### config.mk
export PLATFORM = asap7
export DESIGN_NAME = sram_rd_streamer_flat
export DESIGN_NICKNAME = d
export VERILOG_FILES = /design/src/rtl/sram_rd_streamer_if.sv /design/src/rtl/sram_rd_streamer.sv /design/src/flat_wrapper.sv
export SDC_FILE = /design/constraint.sdc
export NUM_CORES = 1
export LEC_CHECK = 0
export ABC_AREA = 1
export BUFFER_PORTS_ARGS = -buffer_cell BUFx2_ASAP7_75t_R
export CAP_MARGIN = 10
export CORE_UTILIZATION = 30
export CORNER = WC
export DETAILED_ROUTE_END_ITERATION = 6
export GPL_TIMING_DRIVEN = 0
export PLACE_DENSITY = 0.56
export SLEW_MARGIN = 30
export SYNTH_ARGS = -nofsm -noshare
export SYNTH_HDL_FRONTEND = slang
export SYNTH_SLANG_ARGS = --single-unit
### constraint.sdc
# times in ps, capacitances in fF
create_clock -name clk -period 1763 [get_ports clk]
set_input_delay 176.3 -clock clk [delete_from_list [all_inputs] [get_ports clk]]
set_output_delay 176.3 -clock clk [all_outputs]
set_load 5 [all_outputs]
### src/rtl/sram_rd_streamer_if.sv
// sram_rd_streamer_if: SRAM read port plus valid/ready output stream of sram_rd_streamer.
interface sram_rd_streamer_if #(
    parameter int ADDR_WIDTH = 10,
    parameter int DATA_WIDTH = 8
);
    logic                  rd_en;
    logic [ADDR_WIDTH-1:0] rd_addr;
    logic [DATA_WIDTH-1:0] rd_data;
    logic [DATA_WIDTH-1:0] out_data;
    logic                  out_val;
    logic                  out_rdy;
    modport master_mp (output rd_en, rd_addr, out_data, out_val, input rd_data, out_rdy);
    modport slave_mp (input rd_en, rd_addr, out_data, out_val, output rd_data, out_rdy);
endinterface

### src/rtl/sram_rd_streamer.sv
// sram_rd_streamer: reads len words from base and streams them out through a small FIFO.
// Optional back-pressure counter enabled by macro SRAM_RD_STREAMER_STALL_CNT_EN.
module sram_rd_streamer #(
    parameter int ADDR_WIDTH = 10,
    parameter int DATA_WIDTH = 8,
    parameter int FIFO_DEPTH = 4
) (
    input  logic                  clk,
    input  logic                  rst,
    input  logic                  start_i,
    input  logic [ADDR_WIDTH-1:0] base_addr_i,
    input  logic [ADDR_WIDTH:0]   len_i,
    output logic                  busy_o,
    output logic                  done_o,
    output logic [15:0]           stall_cnt_o,
    sram_rd_streamer_if.master_mp bus_io
);
    localparam int PW = $clog2(FIFO_DEPTH);
    typedef enum logic [1:0] {IDLE, RUN, DRAIN, FIN} state_e;
    state_e                state_q;
    logic                  busy_q, done_q, rd_en_q, in_flight_q;
    logic [ADDR_WIDTH-1:0] rd_addr_q, base_q;
    logic [ADDR_WIDTH:0]   len_q, issued_q, popped_q, issued_d, popped_d;
    logic [DATA_WIDTH-1:0] mem_q [FIFO_DEPTH];
    logic [PW-1:0]         wr_ptr_q, rd_ptr_q;
    logic [PW:0]           cnt_q, cnt_d;
    logic                  out_val, push, pop, room, issue;

    assign out_val  = cnt_q != '0;
    assign push     = in_flight_q;
    assign pop      = out_val && bus_io.out_rdy;
    assign cnt_d    = cnt_q + (PW+1)'(push) - (PW+1)'(pop);
    // Room is judged on next-cycle occupancy plus the read whose data lands next cycle.
    assign room     = ({1'b0, cnt_d} + (PW+2)'(rd_en_q)) < (PW+2)'(FIFO_DEPTH);
    assign issue    = state_q == RUN && issued_q < len_q && room;
    assign issued_d = issued_q + (ADDR_WIDTH+1)'(issue);
    assign popped_d = popped_q + (ADDR_WIDTH+1)'(pop);

    always_ff @(posedge clk) begin
        if (rst) begin
            state_q     <= IDLE;
            busy_q      <= 1'b0;
            done_q      <= 1'b0;
            rd_en_q     <= 1'b0;
            in_flight_q <= 1'b0;
            rd_addr_q   <= '0;
            base_q      <= '0;
            len_q       <= '0;
            issued_q    <= '0;
            popped_q    <= '0;
        end else begin
            in_flight_q <= rd_en_q;
            done_q      <= 1'b0;
            rd_en_q     <= 1'b0;
            popped_q    <= popped_d;
            case (state_q)
                IDLE: if (start_i) begin
                    base_q   <= base_addr_i;
                    len_q    <= len_i;
                    popped_q <= '0;
                    issued_q <= '0;
                    if (len_i != '0) begin
                        state_q   <= RUN;
                        busy_q    <= 1'b1;
                        rd_en_q   <= 1'b1;
                        rd_addr_q <= base_addr_i;
                        issued_q  <= (ADDR_WIDTH+1)'(1);
                    end else begin
                        state_q <= FIN;
                        done_q  <= 1'b1;
                    end
                end
                RUN: begin
                    if (issue) begin
                        rd_en_q   <= 1'b1;
                        rd_addr_q <= base_q + issued_q[ADDR_WIDTH-1:0];
                    end
                    issued_q <= issued_d;
                    if (issued_d == len_q) state_q <= DRAIN;
                end
                DRAIN: if (popped_d == len_q) begin
                    state_q <= FIN;
                    busy_q  <= 1'b0;
                    done_q  <= 1'b1;
                end
                FIN: state_q <= IDLE;
            endcase
        end
    end

    always_ff @(posedge clk) begin
        if (rst) begin
            wr_ptr_q <= '0;
            rd_ptr_q <= '0;
            cnt_q    <= '0;
        end else begin
            if (push) begin
                mem_q[wr_ptr_q] <= bus_io.rd_data;
                wr_ptr_q        <= wr_ptr_q + 1'b1;
            end
            if (pop) rd_ptr_q <= rd_ptr_q + 1'b1;
            cnt_q <= cnt_d;
        end
    end

`ifdef SRAM_RD_STREAMER_STALL_CNT_EN
    logic [15:0] stall_q;
    always_ff @(posedge clk) begin
        if (rst || (state_q == IDLE && start_i)) stall_q <= '0;
        else if (out_val && !bus_io.out_rdy && stall_q != 16'hFFFF) stall_q <= stall_q + 1'b1;
    end
    assign stall_cnt_o = stall_q;
`else
    assign stall_cnt_o = '0;
`endif

    assign busy_o          = busy_q;
    assign done_o          = done_q;
    assign bus_io.rd_en    = rd_en_q;
    assign bus_io.rd_addr  = rd_addr_q;
    assign bus_io.out_val  = out_val;
    assign bus_io.out_data = out_val ? mem_q[rd_ptr_q] : '0;
endmodule

### src/flat_wrapper.sv
// flat-port wrapper written by rule: the top's interface ports become plain ports
module sram_rd_streamer_flat 
#(
    parameter int ADDR_WIDTH = 10,
    parameter int DATA_WIDTH = 8,
    parameter int FIFO_DEPTH = 4
)
  (clk, rst, start_i, base_addr_i, len_i, busy_o, done_o, stall_cnt_o, bus_io_rd_en, bus_io_rd_addr, bus_io_out_data, bus_io_out_val, bus_io_rd_data, bus_io_out_rdy);
  sram_rd_streamer_if #(.ADDR_WIDTH(ADDR_WIDTH), .DATA_WIDTH(DATA_WIDTH)) bus_io_i ();
  input  logic clk;
  input  logic rst;
  input  logic start_i;
  input  logic [ADDR_WIDTH-1:0] base_addr_i;
  input  logic [ADDR_WIDTH:0] len_i;
  output logic busy_o;
  output logic done_o;
  output logic [15:0] stall_cnt_o;
  output wire logic [$bits(bus_io_i.rd_en)-1:0] bus_io_rd_en;
  output wire logic [$bits(bus_io_i.rd_addr)-1:0] bus_io_rd_addr;
  output wire logic [$bits(bus_io_i.out_data)-1:0] bus_io_out_data;
  output wire logic [$bits(bus_io_i.out_val)-1:0] bus_io_out_val;
  input wire logic [$bits(bus_io_i.rd_data)-1:0] bus_io_rd_data;
  input wire logic [$bits(bus_io_i.out_rdy)-1:0] bus_io_out_rdy;
  assign bus_io_rd_en = bus_io_i.rd_en;
  assign bus_io_rd_addr = bus_io_i.rd_addr;
  assign bus_io_out_data = bus_io_i.out_data;
  assign bus_io_out_val = bus_io_i.out_val;
  assign bus_io_i.rd_data = bus_io_rd_data;
  assign bus_io_i.out_rdy = bus_io_out_rdy;
  sram_rd_streamer #(.ADDR_WIDTH(ADDR_WIDTH), .DATA_WIDTH(DATA_WIDTH), .FIFO_DEPTH(FIFO_DEPTH)) u_core (.clk(clk), .rst(rst), .start_i(start_i), .base_addr_i(base_addr_i), .len_i(len_i), .busy_o(busy_o), .done_o(done_o), .stall_cnt_o(stall_cnt_o), .bus_io(bus_io_i));
endmodule
# Yosys cells after proc, flatten, opt, wreduce, memory -nomap -nowiden
# Memory sizes are Yosys's and may differ from the RTL's. A register that Yosys moved wholly into a read port is not among the register bits.
# Index checks and enable logic that the tools add are counted.
[totals] regBits=66 mem_bits_rw=32 input_bits=33 wordCells=79 memories=1
[classes] n_addsub=8 order_cmp=2 eq_ne=10 n_mux=32 n_reduce_logical=13
[memory_table] name="u_core.mem_q" depth=4 word_bits=8 read_ports=1 rd_clocked_by_memory_dff=1 wr=1 line_no="sram_rd_streamer.sv:24" rtl="logic [DATA_WIDTH-1:0] mem_q [FIFO_DEPTH];"
[op_table] cell="11-bit two-way mux" n=3
[op_table] cell="10-bit two-way mux" n=3
[op_table] cell="11-bit by 1-bit adder with 11-bit output" n=2
[op_table] cell="11-bit == test" n=2
[op_table] cell="11-bit one-hot mux with 2 select lines" n=1
[op_table] cell="10-bit one-hot mux with 2 select lines" n=1
[op_table] cell="1-bit two-way mux" n=13
[op_table] cell="2-bit two-way mux" n=6
[op_table] cell="11-bit less-than comparator" n=1
[op_table] cell="11-bit nonzero test" n=1
[op_table] cell="10-bit adder" n=1
[op_table] cell="8-bit two-way mux" n=1
[op_table] cell="2-bit one-hot mux with 4 select lines" n=1
[op_table] cell="4-bit AND reduction" n=2
[op_table] cell="2-bit by 1-bit != test with 1-bit output, second input constant" n=3
[op_table] cell="1-bit one-hot mux with 2 select lines" n=3
[op_table] cell="2-bit by 1-bit adder with 2-bit output, second input constant" n=2
[op_table] cell="3-bit by 1-bit adder with 4-bit output" n=1
[op_table] cell="2-bit == test, second input constant" n=2
[op_table] cell="4-bit by 3-bit less-than comparator with 1-bit output, second input constant" n=1
[op_table] cell="2-bit != test, second input constant" n=2
[op_table] cell="2-bit AND reduction" n=2
[op_table] cell="2-bit nonzero test" n=2
[op_table] cell="3-bit by 1-bit adder with 3-bit output" n=1
[op_table] cell="other kinds (6)" n=8

# Logic depth before layout (Yosys ltp)
# Gate-level depths: netlist of the first run.
[depth] depth_word=10 ltp_mapped=19 ltp_nobuf=19

# Least setup slack after synthesis of the first run
# No wires, ideal clock.
[synth_path] path_kind="input to register" start="input port bus_io_out_rdy" end="register u_core.state_q[1]" setup_time_ps=29.9 t_arrival_ps=740.3 path_slack_ps=992.8 stages=16 path_buffers=0 path_cell_list="OAI21x1 > XOR2x2 > NAND2x1 > FAx1 > XOR2x2 > NAND3x1 > AOI21x1 > NAND3x2 > NOR2x2 > NAND2x1 > OR2x2 > XOR2x2 > NAND3x1 > OAI21x1 > NAND2x1 > AOI21x1"
[synth_via] elab_chain_cells=9 word_cells_on_any_way=12 cone_classes="add/sub: 4; order compare: 1; eq/ne: 4; reduce/logical: 3"
[synth_rtl] item="start, declared" line_no="flat_wrapper.sv:23" rtl="input wire logic [$bits(bus_io_i.out_rdy)-1:0] bus_io_out_rdy;"
[synth_rtl] item="1-bit logical AND (*)" line_no="sram_rd_streamer.sv:31" rtl="assign pop = out_val && bus_io.out_rdy;"
[synth_rtl] item="3-bit by 1-bit subtractor with 3-bit output" line_no="sram_rd_streamer.sv:32" rtl="assign cnt_d = cnt_q + (PW+1)'(push) - (PW+1)'(pop);"
[synth_rtl] item="3-bit by 1-bit adder with 4-bit output" line_no="sram_rd_streamer.sv:34" rtl="assign room = ({1'b0, cnt_d} + (PW+2)'(rd_en_q)) < (PW+2)'(FIFO_DEPTH);"
[synth_rtl] item="4-bit by 3-bit less-than comparator with 1-bit output" line_no="sram_rd_streamer.sv:34"
[synth_rtl] item="1-bit logical AND" line_no="sram_rd_streamer.sv:35" rtl="assign issue = state_q == RUN && issued_q < len_q && room;"
[synth_rtl] item="11-bit by 1-bit adder with 11-bit output" line_no="sram_rd_streamer.sv:36" rtl="assign issued_d = issued_q + (ADDR_WIDTH+1)'(issue);"
[synth_rtl] item="11-bit == test" line_no="sram_rd_streamer.sv:79" rtl="if (issued_d == len_q) state_q <= DRAIN;"
[synth_rtl] item="2-bit != test (no line)"
[synth_rtl] item="3-bit AND reduction (no line) (*)"
[synth_rtl] item="end signal, assigned" line_no="sram_rd_streamer.sv:41" rtl="state_q <= IDLE;"
[synth_rtl] item="end signal, assigned" line_no="sram_rd_streamer.sv:79"
[synth_rtl] item="end signal, assigned" line_no="sram_rd_streamer.sv:82" rtl="state_q <= FIN;"
[synth_rtl] item="end, declared" line_no="sram_rd_streamer.sv:20" rtl="state_e state_q;"
# Every way passes the cells marked *; elsewhere a longest branch is shown, timed or not.
# A chain may end at the register's enable or synchronous reset.

# Worst setup path after layout of the first run
[layout_path] start="register u_core.cnt_q[0]" end="register u_core.state_q[1]"
[layout_via] elab_chain_cells=10 word_cells_on_any_way=14 cone_classes="add/sub: 5; order compare: 1; eq/ne: 4; reduce/logical: 4"
[layout_rtl] item="start, declared" line_no="sram_rd_streamer.sv:26" rtl="logic [PW:0] cnt_q, cnt_d;"
[layout_rtl] item="start signal, assigned" line_no="sram_rd_streamer.sv:102" rtl="cnt_q <= cnt_d;"
[layout_rtl] item="branches (longest 9 deep; another with 11-bit by 1-bit adder with 11-bit output)"
[layout_rtl] item="3-bit AND reduction (no line) (*)"
# Mark *: on every way between the ends.

==> results.py, run 1 <==
metrics = {
    "outcome": {
        "outcome": "completed",
    },
    "clock_tree": {
        "tritoncts": "built",
        "cts_root_buf": "BUFx4",
        "holdBufCountCts": 0,
        "clkTransAtPathRegs_ps": 48,
        "cts_buffers": 9,
        "htree_levels": 3,
        "clkSinkCount": 100,
        "cts_resized": 0,
        "clkLatencyLatePin_ps": 101,
        "postCtsSetupBuffers": 0,
        "cts.path.max_buffers": 2,
    },
    "run": {
        "maxCapViolCount": 0,
    },
    "placement": {
        "port_buffers": 54,
        "dp_hpwl_um": 1450,
        "place_congestion": 0.5392,
        "placed_cells": 937,
        "dp_slack_ps": 905.8,
    },
    "routing": {
        "drtAntennaViolNets": 0,
        "drc_errors": 0,
        "viasPerCell": 6.442,
        "avgRoutedWirePerCell_um": 1.956,
        "dr.pass1.iters": 4,
        "highest_layer": "M5",
        "routed-wl-m4_um": 122,
        "num_vias": 6139,
        "wl_m2_um": 850,
        "routed_wl_um": 1864,
        "drtIter0Drc": 161,
        "wl_m3_um": 843,
    },
    "critical_path": {
        "crit_fanout": 10,
        "crit_type": "flip-flop to flip-flop",
        "crit_arrival_ps": 885,
        "critPathLaunchType": "flip-flop",
        "cp.required_ps": 1848,
        "reg2reg_depth": 17,
        "end_kind": "flip-flop",
    },
    "worst_hold_path": {
        "hp-class": "flip-flop to flip-flop",
        "hold_path_depth": 1,
    },
    "sta": {
        "worstMarginPinSlew_ps": 163.1,
        "finClkSkew_ps": 7.466,
        "fmax_ghz": 1.249,
        "tns_ps": 0,
        "report.final.slew_viol_count": 0,
        "min_period_ps": 800.4,
        "hold_viol_final": 0,
        "maxSlewHeadroom": 0.4902,
        "setup_viol": 0,
        "setup_ws_ps": 962.6,
        "rsz0062_at_grt": "no",
        "min_period_over_period": 0.4540,
    },
    "power": {
        "power.leakage_nw": 1192,
        "pwr_density_cell_nw_per_um2": 2608,
        "irDropWorstVdd_v": 0.0006693,
        "finalPower_uw": 263.4,
    },
    "floorplanning": {
        "die_x_um": 19.35,
        "die_area_um2": 374.2,
        "die_y_um": 19.35,
        "num_io_pins": 71,
        "coreArea_um2": 293.9,
        "core.rowCount": 63,
        "start_util": 0.3071,
    },
    "logic_synthesis": {
        "synth_xor_area_frac": 0.05896,
        "synth_area_leaders": "DFFHQNx1 (32%), NOR2x1 (8.9%), AO21x1 (7.9%)",
        "yosysTopAreaCellShare": 0.3230,
        "synth_comb_area_leader": "simple AND/OR/NAND/NOR gates",
        "synth_compound_area_frac": 0.2520,
        "synthSimpleGateAreaFrac": 0.2576,
        "yosysWarnings": 1,
        "ys.flop_type": "DFFHQNx1",
        "ys_ff_latch": 100,
        "seq_area_frac_synth": 0.3230,
        "avgSynthCellArea_um2": 0.1217,
        "synthAdderAreaFrac": 0.01131,
        "synth_top_cell_by_area": "DFFHQNx1",
        "synth_cell_types": 36,
        "synthArstFlopShare": 0,
        "netlist_area_um2": 90.27,
        "synthCells": 742,
    },
    "cells_and_area": {
        "finalNetCount": 860,
        "area_delta_synth_final_pct": 11.89,
        "drive_gt1_frac": 0.3120,
        "diodes": 0,
        "final_cells": 953,
    },
    "global_route": {
        "gr-total-overflow": 0,
        "track_usage": 0.06317,
        "grt_pass1_wl_um": 2929,
        "grt_max_degree": 17,
        "grt_pass1_vias": 5751,
    },
}
[registers in the layout (all words and copies together) (netlist names), 3 cells and up, named ones only]
name and cells:
u_core.mem_q 32, u_core.base_q 10, u_core.popped_q 11, u_core.cnt_q 3, u_core.issued_q 11, u_core.len_q 11, u_core.bus_io.rd_addr 10
[final timing paths]
check | startpoint | end | slack, ps
worst max-delay path | u_core.cnt_q[0] | u_core.state_q[1] | 963
worst min-delay path | u_core.base_q[9] | u_core.base_q[9] | 83
worst max register to register | u_core.cnt_q[0] | u_core.state_q[1] | 963
worst min register to register | u_core.base_q[9] | u_core.base_q[9] | 83
[power breakdown]
part | switching [mW] | internal [mW]
sequential | 0.0102 | 0.0763
clock | 0.0188 | 0.0208
combinational | 0.0756 | 0.0605
total | 0.105 | 0.158
[cells in the mapped netlist (6+ instances only)]
library cell  number
DFFHQNx1         100
AO32x1             7
OAI21x1           27
NOR2x1            92
NOR3x1             7
AOI21x1           33
AND3x1            16
AND2x2            13
OA21x2            48
BUFx2             64
AND4x1             6
XOR2x2            28
INVx1             87
OA211x2           12
NAND2x1           61
NAND3x1           16
AO21x1            82
[kinds of logic (layout without fill, tap and decap cells)]
kind of cell	after synthesis	after routing
and+or+nand+nor	229	229
AOI/OAI and AO/OA	219	219
buffers and inverters	155	225
DFF	100	100
xor gates and xnor gates	33	33
adders and majority gates	5	5
other	1	16
[worst max-delay path: stages, from the launching register on]
cell and delay [ps]:
DFFHQNx1 113, INVx3 28, OAI21x1 83, XOR2x2 68, NAND2x1 24, FAx1 32, XOR2x2 66, NAND3x1 23
AOI21x1 42, NAND3x2 36, NOR2x2 37, NAND2x1 36, OR2x2 49, XOR2x2 54, NAND3x1 16, OAI21x1 31
NAND2x1 21, AOI21x1 19
[layer usage]
layer,up-vias,GRT usage
M7,-,0
M6,0,0
M5,0,0.01729
M4,49,0.02015
M3,192,0.1168
M2,3372,0.1553
M1,2526,-
[layout by cell type (no fill, tap or decap), types with 6 or more instances in the layout]
cell | Yosys | layout
NOR3x1 | 7 | 7
OA21x2 | 48 | 48
NAND3x1 | 16 | 16
AO21x1 | 82 | 82
INVx1 | 87 | 87
BUFx4 | 0 | 9
NOR2x1 | 92 | 92
AOI21x1 | 33 | 33
AND2x2 | 13 | 13
BUFx2 | 64 | 119
AO32x1 | 7 | 7
AND4x1 | 6 | 6
DFFHQNx1 | 100 | 100
TIELOx1 | 1 | 16
OAI21x1 | 27 | 27
NAND2x1 | 61 | 61
OA211x2 | 12 | 12
AND3x1 | 16 | 16
XOR2x2 | 28 | 28
[area by class of cell]
class                      instances  area, um^2
buffer                            64       4.666
clock buffer                      14       2.274
clock inverter                     2      0.1895
fill                            1461       192.9
inverter                          91       4.053
multi-input combinational        486       52.34
sequential                       100       29.16
tap                              126       3.674
tie                               16      0.6998
timing repair buffer              54       3.937
[stage by stage]
step / area (um^2) / hold WS, ps / utilization
after global placement: 98.53 / 82.37 / 0.3352
after CTS: 101.0 / 83.68 / 0.3436
after detailed placement: 98.53 / 83.64 / 0.3352
after global routing: 101.0 / 85.56 / 0.3436
final: 101.0 / 83.40 / 0.3436
after floorplan: 90.92 / 80.79 / -
Note: power is estimated with default switching activity, not from simulation.
==> run 2: changes to the inputs <==
--- a/config.mk
+++ b/config.mk
@@ -5,7 +5,7 @@
 export SDC_FILE = /design/constraint.sdc
 export NUM_CORES = 1
 export LEC_CHECK = 0
-export ABC_AREA = 1
+export ABC_AREA = 0
 export BUFFER_PORTS_ARGS = -buffer_cell BUFx2_ASAP7_75t_R
 export CAP_MARGIN = 10
 export CORE_UTILIZATION = 30
==> constraint.sdc (replaced) <==
# times in ps, capacitances in fF
create_clock -name clk -period 790 [get_ports clk]
set_input_delay 79 -clock clk [delete_from_list [all_inputs] [get_ports clk]]
set_output_delay 79 -clock clk [all_outputs]
set_load 5 [all_outputs]
==> run 2 against run 1 <==
Compared with the run above:
- sequential share of layout area increased by 0.59 points
- clock skew increased by 1.9 ps
- routed wire length decreased by 3.6%
- fmax increased by 4.3%
- via count decreased by 0.75%
- die area decreased by 3.7%
- non-clock buffer count increased by 42
- global-route usage decreased by 0.20 points
- critical path depth decreased by 3
==> results.py, run 2 <==
metrics = {
    "outcome": {
        "outcome": "completed",
    },
    "logic_synthesis": {
        "synthAdderAreaFrac": 0.02545,
        "synth_xor_area_frac": 0.07618,
        "yosysWarnings": 1,
        "synth_cell_types": 39,
        "synthArstFlopShare": 0,
        "synth_most_common_cell": "DFFHQNx1",
        "netlist_area_um2": 86.50,
        "synthCells": 700,
        "ys_ff_latch": 100,
        "yosysTopAreaCellShare": 0.3371,
        "seq_area_frac_synth": 0.3371,
        "synth_top_cell_by_area": "DFFHQNx1",
        "synth_area_leaders": "DFFHQNx1 (34%), OA211x2 (7.7%), BUFx2 (6.5%)",
        "synth_comb_area_leader": "simple AND/OR/NAND/NOR gates",
        "synthSimpleGateAreaFrac": 0.2430,
        "avgSynthCellArea_um2": 0.1236,
        "ys.flop_type": "DFFHQNx1",
        "synth_commonest_cells": "DFFHQNx1 (100), BUFx2 (77), INVx1 (71)",
        "synth_compound_area_frac": 0.2122,
    },
    "critical_path": {
        "crit_fanout": 3,
        "end_kind": "flip-flop",
        "crit_arrival_ps": 849,
        "critPathLaunchType": "flip-flop",
        "cp.required_ps": 872,
        "crit_type": "flip-flop to flip-flop",
    },
    "run": {
        "maxCapViolCount": 0,
    },
    "cells_and_area": {
        "top_register": "u_core.mem_q",
        "drive_gt1_frac": 0.4654,
        "final_cell_mix": "BUFx2 (155), DFFHQNx1 (99), INVx1 (70)",
        "area_delta_synth_final_pct": 14.46,
        "largest_register_ffs": 32,
        "finalNetCount": 843,
        "final_common_cell": "BUFx2",
        "diodes": 0,
    },
    "power": {
        "pwr_density_cell_nw_per_um2": 4653,
        "p_int_uw": 303.5,
        "power_frac_comb": 0.473,
        "p_seq_frac": 0.370,
        "p_sw_frac": 0.3387,
        "clkPwrFrac": 0.157,
        "power.leakage_nw": 1212,
        "irDropWorstVdd_v": 0.001330,
        "p_switching_uw": 156.0,
    },
    "sta": {
        "fmax_ghz": 1.303,
        "hold_viol_final": 0,
        "finClkSkew_ps": 9.333,
        "tns_ps": 0,
        "maxSlewHeadroom": 0.6317,
        "min_period_ps": 767.4,
        "worstMarginPinSlew_ps": 117.8,
        "report.final.slew_viol_count": 0,
        "setup_viol": 0,
        "min_period_over_period": 0.9714,
        "holdWs_ps": 12.94,
    },
    "placement": {
        "port_buffers": 54,
        "place_congestion": 0.5412,
        "dp_hpwl_um": 1348,
    },
    "floorplanning": {
        "core.rowCount": 62,
        "die_y_um": 18.98,
        "die_x_um": 18.98,
        "die_area_um2": 360.2,
        "coreArea_um2": 282.9,
        "start_util": 0.3057,
        "num_io_pins": 71,
    },
    "global_route": {
        "grt_max_degree": 17,
        "grt_pass1_wl_um": 2806,
        "track_usage": 0.06117,
        "gr-total-overflow": 0,
        "grt_pass1_vias": 5560,
    },
    "routing": {
        "drtIter0Drc": 120,
        "routed_wl_um": 1797,
        "viasPerCell": 6.524,
        "num_vias": 6093,
        "drc_errors": 0,
        "avgRoutedWirePerCell_um": 1.924,
        "drtAntennaViolNets": 0,
        "dr.pass1.iters": 4,
    },
    "clock_tree": {
        "clkSinkCount": 100,
        "htree_levels": 3,
        "clkLatencyLatePin_ps": 101,
        "tritoncts": "built",
        "holdBufCountCts": 0,
        "clkTransAtPathRegs_ps": 46,
        "cts_root_buf": "BUFx4",
        "cts.path.max_buffers": 2,
        "cts_buffers": 9,
    },
    "worst_hold_path": {
        "hp-class": "input port to flip-flop",
    },
}
[run 2: cell count changes in the layout (fill, tap and decap cells not counted), sizes merged, moves of 23 or more]
cell / delta
BUF: +41
NOR2: -53
OA211: +45
AOI21: -29
AO21: -46
OR2: +23
[run 2: path summary, 6_finish.rpt]
| path | depth (start not counted) | from | end | slack, ps |
|---|---|---|---|---|
| worst min register to register | 1 | u_core.bus_io.rd_en | u_core.in_flight_q | 80 |
| worst max-delay path | 14 | u_core.cnt_q[0] | u_core.state_q[1] | 23 |
| worst max register to register | 14 | u_core.cnt_q[0] | u_core.state_q[1] | 23 |
| worst min-delay path | 2 | bus_io_rd_data[6] | u_core.mem_q[1][6] | 13 |
[run 2: area by class of cell]
cell class                      count  area [um^2]
Fill cell                        1365        183.9
Multi-Input combinational cell    447        48.29
Sequential cell                   100        29.17
Buffer                             80        6.153
Timing Repair Buffer               80        5.832
Tap cell                          124        3.616
Inverter                           71        3.149
Clock buffer                       13        1.604
Tie cell                           16       0.6998
Clock inverter                      3       0.4957
[run 2: worst max-delay path: stages (launching register included)]
cell and delay (ps):
DFFHQNx1 94, AND3x4 57, INVx4 14, BUFx6f 22
AND3x1 41, FAx1 78, OA211x2 76, NAND3x1 26
AND5x1 65, NAND3x1 29, OR4x1 65, XOR2x2 51
AND4x1 46, AO31x2 39, AND3x2 42
[run 2: what timing repair did]
action / CTS / global route
pin swaps: 1 / 7
endpoints found under the setup margin: 5 / 4
resized for setup: 4 / 5
setup buffers: 19 / 8
cloned: 0 / 0
[run 2: cell families after synthesis]
group / Yosys count
buf+inv: 152
flops: 100
fa+ha+maj: 14
compound gates: 162
simple gates: 230
other cells: 1
xor+xnor: 41
[run 2: metrics by stage]
stage	instances	total power [mW]	setup slack [ps]	area (um^2)	utilization
finish	934	0.4607	22.58	99.01	0.3499
global route	934	0.4777	-0.4298	99.01	0.3499
CTS	928	0.4580	5.573	98.37	0.3477
detailed placement	893	0.3640	-42.15	94.74	0.3348
global placement	893	0.3637	-39.57	94.74	0.3348
floorplan	715	0.3332	4.905	87.19	-
[run 2: per-layer routing]
metal	up-vias	routed length (um)	GRT usage
M1	2491	-	-
M2	3323	802	0.1477
M3	232	844	0.1158
M4	47	106	0.01883
M5	0	44	0.01675
M6	0	0	0
M7	-	0	0
[run 2: power groups by stage]
stage / sequential (mW) / combinational [mW] / clock [mW]
after floorplan: 0.174 / 0.159 / 0
after global placement: 0.176 / 0.187 / 0
after detailed placement: 0.176 / 0.188 / 0
after CTS: 0.170 / 0.213 / 0.0747
after global routing: 0.172 / 0.228 / 0.0773
final: 0.171 / 0.218 / 0.0722
